`src/rtl/vecgen_pkg.sv`:
```
`default_nettype none
// +--------------------------------------------------------------------------+
// | Module      : vecgen_pkg                                                 |
// | Description : Shared widths and helper functions for the tile motion     |
// |               detector (tile geometry, luma, counter widths).            |
// | Revision    : 1.0                                                        |
// +--------------------------------------------------------------------------+
package vecgen_pkg;

   // Per-tile luma sum: 3600 pixels * 255 fits in 20 bits.
   localparam int ACC_W = 20;
   // Tile signature width.
   localparam int SIG_W = 8;

   // Size of one tile along an axis (caller checks divisibility).
   function automatic int tile_dim(input int total, input int count);
      return total / count;
   endfunction

   // Counter width for a range of v values, never narrower than one bit.
   function automatic int width_of(input int v);
      return (v > 1) ? $clog2(v) : 1;
   endfunction

   // Luma approximation Y = (R + 2G + B) >> 2.
   function automatic logic [7:0] luma(input logic [23:0] px);
      logic [9:0] s;
      s = {2'b00, px[23:16]} + {1'b0, px[15:8], 1'b0} + {2'b00, px[7:0]};
      return s[9:2];
   endfunction

endpackage
`default_nettype wire

```
`src/rtl/vecgen_sigmem.sv`:
```
`default_nettype none
// +--------------------------------------------------------------------------+
// | Module      : vecgen_sigmem                                              |
// | Description : Single-port tile signature RAM, synchronous read-first,    |
// |               one cycle read latency; maps onto a block RAM.             |
// | Revision    : 1.0                                                        |
// +--------------------------------------------------------------------------+
module vecgen_sigmem
   import vecgen_pkg::*;
#(
   parameter int DEPTH  = 256,
   parameter int ADDR_W = 8,
   parameter int DATA_W = SIG_W
) (
   input  logic              pclk,
   input  logic              i_en,
   input  logic              i_we,
   input  logic [ADDR_W-1:0] i_addr,
   input  logic [DATA_W-1:0] i_wdata,
   output logic [DATA_W-1:0] o_rdata
);

   logic [DATA_W-1:0] r_mem [DEPTH];

   // Read-first: the old signature comes out while the new one is stored.
   always_ff @(posedge pclk) begin
      if (i_en) begin
         o_rdata <= r_mem[i_addr];
         if (i_we) begin
            r_mem[i_addr] <= i_wdata;
         end
      end
   end

endmodule
`default_nettype wire

```
`src/rtl/vecgen.sv`:
```
`default_nettype none
// +--------------------------------------------------------------------------+
// | Module      : vecgen                                                     |
// | Description : Coarse per-tile motion detector. Sums luma over a GX x GY  |
// |               tile grid, compares each tile signature with the previous  |
// |               frame and strobes tile index plus motion flag.             |
// | Revision    : 1.0                                                        |
// +--------------------------------------------------------------------------+
module vecgen
   import vecgen_pkg::*;
#(
   parameter int H_ACTIVE      = 1280,
   parameter int V_ACTIVE      = 720,
   parameter int GX            = 16,
   parameter int GY            = 16,
   parameter int SUM_SHIFT     = 12,
   parameter int MOTION_THRESH = 16
) (
   input  logic                          pclk,
   input  logic                          rst,
   input  logic [23:0]                   s_pData,
   input  logic                          s_pVDE,
   input  logic                          s_pHSync,
   input  logic                          s_pVSync,
   output logic                          vec_we,
   output logic [width_of(GX*GY)-1:0]    vec_addr,
   output logic                          motion_detected
);

   localparam int TILE_W = tile_dim(H_ACTIVE, GX);
   localparam int TILE_H = tile_dim(V_ACTIVE, GY);
   localparam int ADDR_W = width_of(GX*GY);
   localparam int TX_W   = width_of(GX);
   localparam int TY_W   = width_of(GY);
   localparam int COL_W  = width_of(TILE_W);
   localparam int BL_W   = width_of(TILE_H);

   localparam logic [COL_W-1:0] c_COL_LAST = COL_W'(TILE_W - 1);
   localparam logic [TX_W-1:0]  c_TX_LAST  = TX_W'(GX - 1);
   localparam logic [TY_W-1:0]  c_TY_LAST  = TY_W'(GY - 1);
   localparam logic [BL_W-1:0]  c_BL_LAST  = BL_W'(TILE_H - 1);
   localparam logic [SIG_W-1:0] c_THRESH   = SIG_W'(MOTION_THRESH);

   if ((H_ACTIVE % GX) != 0) begin : g_bad_tile_w
      $error("vecgen: H_ACTIVE must be a multiple of GX");
   end
   if ((V_ACTIVE % GY) != 0) begin : g_bad_tile_h
      $error("vecgen: V_ACTIVE must be a multiple of GY");
   end

   // Sync inputs are reserved; timing comes from VDE alone.
   logic w_unused_sync;
   assign w_unused_sync = s_pHSync ^ s_pVSync;

   // Raster position, tracked as (tile column, column within tile).
   logic              r_vde_d;
   logic [COL_W-1:0]  r_col;
   logic [TX_W-1:0]   r_tx;
   logic              r_ovf;
   logic [BL_W-1:0]   r_bline;
   logic [TY_W-1:0]   r_ty;

   logic              w_line_end;
   logic              w_band_end;
   logic              w_frame_end;
   logic              w_pix_act;
   logic [7:0]        w_luma;

   assign w_line_end  = r_vde_d & ~s_pVDE;
   assign w_band_end  = w_line_end & (r_bline == c_BL_LAST);
   assign w_frame_end = w_band_end & (r_ty == c_TY_LAST);
   assign w_pix_act   = s_pVDE & ~r_ovf;
   assign w_luma      = luma(s_pData);

   // Raster counters: column/tile advance on active pixels, rows on line end.
   always_ff @(posedge pclk or negedge rst) begin
      if (!rst) begin
         r_vde_d <= 1'b0;
         r_col   <= '0;
         r_tx    <= '0;
         r_ovf   <= 1'b0;
         r_bline <= '0;
         r_ty    <= '0;
      end else begin
         r_vde_d <= s_pVDE;
         if (w_line_end) begin
            r_col <= '0;
            r_tx  <= '0;
            r_ovf <= 1'b0;
            if (w_band_end) begin
               r_bline <= '0;
               r_ty    <= (r_ty == c_TY_LAST) ? '0 : r_ty + TY_W'(1);
            end else begin
               r_bline <= r_bline + BL_W'(1);
            end
         end else if (w_pix_act) begin
            if (r_col == c_COL_LAST) begin
               r_col <= '0;
               if (r_tx == c_TX_LAST) begin
                  r_ovf <= 1'b1;
               end else begin
                  r_tx <= r_tx + TX_W'(1);
               end
            end else begin
               r_col <= r_col + COL_W'(1);
            end
         end
      end
   end

   // Per-column running sums plus the bank holding the finished band.
   logic [ACC_W-1:0] r_acc  [GX];
   logic [ACC_W-1:0] r_hold [GX];

   // Accumulate luma; at band end hand sums to the holding bank and restart.
   always_ff @(posedge pclk or negedge rst) begin
      if (!rst) begin
         for (int i = 0; i < GX; i++) begin
            r_acc[i]  <= '0;
            r_hold[i] <= '0;
         end
      end else begin
         for (int i = 0; i < GX; i++) begin
            if (w_band_end) begin
               r_hold[i] <= r_acc[i];
               r_acc[i]  <= '0;
            end else if (w_pix_act && (r_tx == TX_W'(i))) begin
               r_acc[i] <= r_acc[i] + ACC_W'(w_luma);
            end
         end
      end
   end

   // Emission walker over the held band.
   logic              r_emit;
   logic [TX_W-1:0]   r_etx;
   logic [TY_W-1:0]   r_ety;
   logic              r_emit_pv;
   logic              r_prev_valid;

   // Start a GX-long walk at each band end; previous frame becomes valid at frame end.
   always_ff @(posedge pclk or negedge rst) begin
      if (!rst) begin
         r_emit       <= 1'b0;
         r_etx        <= '0;
         r_ety        <= '0;
         r_emit_pv    <= 1'b0;
         r_prev_valid <= 1'b0;
      end else begin
         if (w_band_end) begin
            r_emit    <= 1'b1;
            r_etx     <= '0;
            r_ety     <= r_ty;
            // Sampled before the frame-end update so the last band of the
            // first frame still reports no motion.
            r_emit_pv <= r_prev_valid;
         end else if (r_emit) begin
            if (r_etx == c_TX_LAST) begin
               r_emit <= 1'b0;
            end else begin
               r_etx <= r_etx + TX_W'(1);
            end
         end
         if (w_frame_end) begin
            r_prev_valid <= 1'b1;
         end
      end
   end

   logic [ADDR_W-1:0] w_idx;
   logic [ACC_W-1:0]  w_hold_sel;
   logic [ACC_W-1:0]  w_shift;
   logic [SIG_W-1:0]  w_sig;
   logic [SIG_W-1:0]  w_prev;

   assign w_idx      = ADDR_W'(int'(r_ety) * GX + int'(r_etx));
   assign w_hold_sel = r_hold[r_etx];
   assign w_shift    = w_hold_sel >> SUM_SHIFT;
   assign w_sig      = (|w_shift[ACC_W-1:SIG_W]) ? '1 : w_shift[SIG_W-1:0];

   vecgen_sigmem #(
      .DEPTH  (GX*GY),
      .ADDR_W (ADDR_W),
      .DATA_W (SIG_W)
   ) u_sigmem (
      .pclk    (pclk),
      .i_en    (r_emit),
      .i_we    (r_emit),
      .i_addr  (w_idx),
      .i_wdata (w_sig),
      .o_rdata (w_prev)
   );

   // Stage aligned with the RAM read data.
   logic              r_s_vld;
   logic [ADDR_W-1:0] r_s_idx;
   logic [SIG_W-1:0]  r_s_sig;
   logic              r_s_pv;
   logic [SIG_W-1:0]  w_diff;

   assign w_diff = (r_s_sig > w_prev) ? (r_s_sig - w_prev) : (w_prev - r_s_sig);

   // Compare against the stored signature and register the strobe outputs.
   always_ff @(posedge pclk or negedge rst) begin
      if (!rst) begin
         r_s_vld         <= 1'b0;
         r_s_idx         <= '0;
         r_s_sig         <= '0;
         r_s_pv          <= 1'b0;
         vec_we          <= 1'b0;
         vec_addr        <= '0;
         motion_detected <= 1'b0;
      end else begin
         r_s_vld <= r_emit;
         r_s_idx <= w_idx;
         r_s_sig <= w_sig;
         r_s_pv  <= r_emit_pv;
         vec_we  <= r_s_vld;
         if (r_s_vld) begin
            vec_addr        <= r_s_idx;
            motion_detected <= r_s_pv & (w_diff > c_THRESH);
         end
      end
   end

endmodule
`default_nettype wire

```
`config.mk`:
```
export PLATFORM = asap7
export DESIGN_NAME = vecgen
export DESIGN_NICKNAME = d
export VERILOG_FILES = /design/src/rtl/vecgen_pkg.sv /design/src/rtl/vecgen_sigmem.sv /design/src/rtl/vecgen.sv
export SDC_FILE = /design/constraint.sdc
export NUM_CORES = 2
export LEC_CHECK = 0
export ABC_AREA = 1
export BUFFER_PORTS_ARGS = -buffer_cell BUFx2_ASAP7_75t_R
export CORE_MARGIN = 1.5
export CORE_UTILIZATION = 60
export CORNER = WC
export CTS_CLUSTER_DIAMETER = 25
export DETAILED_ROUTE_END_ITERATION = 8
export PLACE_DENSITY = 0.78
export SETUP_SLACK_MARGIN = 2.0
export SLEW_MARGIN = 20
export SYNTH_ARGS = -nofsm -noshare
export SYNTH_HDL_FRONTEND = slang
export SYNTH_SLANG_ARGS = --single-unit
```
`constraint.sdc`:
```
# times in ps, capacitances in fF
create_clock -name pclk -period 1420 [get_ports pclk]
set_input_delay 355 -clock pclk [delete_from_list [all_inputs] [get_ports pclk]]
set_output_delay 355 -clock pclk [all_outputs]
set_load 2 [all_outputs]
```
==> metrics.md <==
| Metric | Value |
|---|---|
| Max IR drop VDD | 3.83 mV |
| Share of cells above drive strength 1 | 10.4% |
| Unrepaired setup endpoints after global routing | no |
| Post-synth top flop | DFFHQNx1 |
| Register bit total from synthesis | about 2.6k |
| Max Slew Vio Count | 0 |
| Area taken by multi-input logic gates | ~850 um^2 |
| Reg clk slew, reported paths | roughly 21 ps |
| Starting Density | between 60 and 70% |
| Area growth syn-to-layout | 3.81% |
| Num ports | 39 |
| First-pass GRT wire length | between 60000 and 70000 um |
| Crit end category | flip-flop |
| Drt initial violations | between 3k and 4k |
| Hold Path Class | flip-flop to flip-flop |
| Final period utilization | 86.2% |
| Mean Syn Cell Area | roughly 0.13 um^2 |
| Yosys top cell area share | 33.3% |
| Routed vias/inst | ~8.4 |
| Synth async-reset ratio | 19.9% |
| Clock latency on the worst-skew pair | between 150 and 200 ps |
| RD Place Congestion | a little under 0.6 |
| Max_slew headroom | 14.9% |
| CP Cell Sequence | BUFx2 > FAx1 > FAx1 > INVx2 > BUFx6f > BUFx3 > NOR2x1 > FAx1 > INVx1 > MAJx2 > NAND2x1 > NAND2x1 > INVx1 > NOR3x1 > OAI21x1 > NOR3x1 > INVx2 > OAI21x1 > NOR2x1 |
| Final clock skew | 24.7 ps |
| GRT overflow | 0 |
| Cells after Synth | between 10k and 15k |
| Worst path top cell family by delay | adder cells |
| Vias in the first global route | between 100k and 150k |
| Count leader, synth | NOR2x1 |
| CP Launch Type | input port |
| Max Freq | slightly above 800 MHz |
| CTS hold repair buffers | 0 |
| CP max FO | 8 |
| Crit path kind | input port to flip-flop |
| Pwr Density | between 3000 and 4000 mW/mm^2 |
| Yosys warnings | 1 |
| Worst Reg2Reg Path Length in Cells | 14 |
| Nets@finish | around 14k |
| Max incr delay on CP | ~180 ps |
| Dpl hpwl | ~26000 um |
| Seq/Total Area, Yosys | between 40% and 50% |
| Slowest cell on the critical path | FAx1 |
| Largest net degree at the start of global routing | 93 |
| Post-CTS setup buffers | 0 |
| P_leak | between 20000 and 25000 nW |
| Netlist cell types | 46 |
| Residual DRC | 0 |
| I/O Buffers | 36 |
| Post-cts resize count | 0 |
| Core Box Area | ~0.0030 mm^2 |
| Arrival time worst endpoint | 1349 ps |
| Number of H-tree levels | 4 |
| Fin. Hold Viols | 0 |
| CP Depth | 19 |
| Synth area leader | DFFHQNx1 |
| TritonCTS Sinks | roughly 2.6k |
| Final min period | roughly 1200 ps |
| Total power | about 7.3 mW |
| CP most frequent cell | FAx1 |
| CP required | 1545 ps |
| Routed WL per cell | about 2.8 um |
| # setup viols final | 0 |
| Die Wd | around 58 um |
| Maximum clock insertion buffer count | 4 |
| Vias | between 100k and 150k |
| # diodes | 0 |
| Post-synth top cells | NOR2x1 (2500), AO21x1 (2396), DFFHQNx1 (2056) |
| Root buf cell | BUFx16f |
| Status | finished, final reports clean |
| Die area | roughly 0.0033 mm^2 |
| Critical path buffers and inverters | 7 |
| Hold path cells | 1 |
| Rows | ~200 |
| Total CTS buffers | around 150 |
| Die H | ~58 um |
| Fill cells | around 14k |
| Final Routed Wirelength | ~40000 um |
| Netlist Area Pre-Place | ~0.0018 mm^2 |
| Worst-margin pin slew | ~270 ps |
| Register Area | 793 um^2 |
| Max-Cap Viols | 0 |
| CTS tree | done |
| Setup TNS | 0 ps |
| Post-route ant nets | 0 |
| Global Route Usage Sum | 14.0% |
| Top post-synthesis cells by area | DFFHQNx1 (33%), NOR2x1 (12%), AO21x1 (12%) |
| Drt pass-1 iters | 5 |
## routing by layer
layer	wire length, um	GRT usage (%)
M7	0	0
M6	14	0
M5	654	1.65
M4	6030	4.28
M3	19500	28.6
M2	14000	33.6
## where the power goes
group          leakage (nW)  total (mW)  internal (mW)  switching (mW)
combinational         11100        3.19           1.28            1.90
sequential             8000        2.51           2.23           0.268
clock                  1830        1.60          0.991           0.608
total                 20900        7.30           4.50            2.78
## path summary, 6_finish.rpt
kind                            start             endpoint  slack, ps
setup / recovery           s_pData[9]           r_acc[174]        196
hold / removal              r_emit_pv               r_s_pv         82
setup reg to reg             r_etx[0]  u_sigmem.o_rdata[7]        395
hold reg to reg             r_emit_pv               r_s_pv         82
max in group asynchronous         rst           r_acc[126]        821
min in group asynchronous         rst           r_s_idx[1]        203
## cell families after synthesis
logic type | synth area share, %
adder cells (fa/ha/maj) | 0.834
AND/OR/NAND/NOR | 18.6
flip-flops | 44.1
buffers and inverters | 8.56
AO/OA/AOI/OAI | 27.1
XOR/XNOR | 0.803
other | 0.00243
## sequential cells by signal, indices dropped and copies added, names as in the netlist, 6 cells and up
| signal | cells |
|---|---|
| vec_addr | 8 |
| r_acc | 320 |
| r_col | 7 |
| r_bline | 6 |
| u_sigmem.o_rdata | 8 |
| r_s_sig | 8 |
| r_hold | 128 |
| r_s_idx | 8 |
| u_sigmem.r_mem | 2048 |
## layout make-up
cell class,instances,share of cell area (%)
clock buffers,216,4.22
clock inverters,42,0.308
inverters,1668,3.93
multi-input cells,8398,45.6
flip-flops and latches,2566,42.5
well taps,608,0.950
tie cells,510,1.20
repair buffers,225,1.31
## layout by cell type, fill, tap and decap left out, types with 201 or more instances in the layout
master / n
OAI21x1: 267
NAND2x1: 355
TIEHIx1: 510
DFFHQNx1: 2056
AO22x1: 227
AND2x2: 367
AOI21x1: 201
AO21x1: 2388
OA21x2: 243
INVx1: 1654
AO221x1: 297
OAI22x1: 494
DFFASRHQNx1: 510
NOR2x1: 2498
AND3x1: 232
## per-stage QoR
step	worst slack, ps	instances	hold slack, ps	util, %	area [um^2]
2_1_floorplan	105	14200	77.5	-	1820
3_3_place_gp	51.4	14000	82.3	59.6	1780
3_5_place_dp	44.0	14000	83.9	59.6	1780
4_1_cts	223	14200	82.0	62.4	1860
5_1_grt	161	14200	84.5	62.6	1870
6_report	196	14200	82.1	62.6	1870
(Power assumes the default switching activity.)
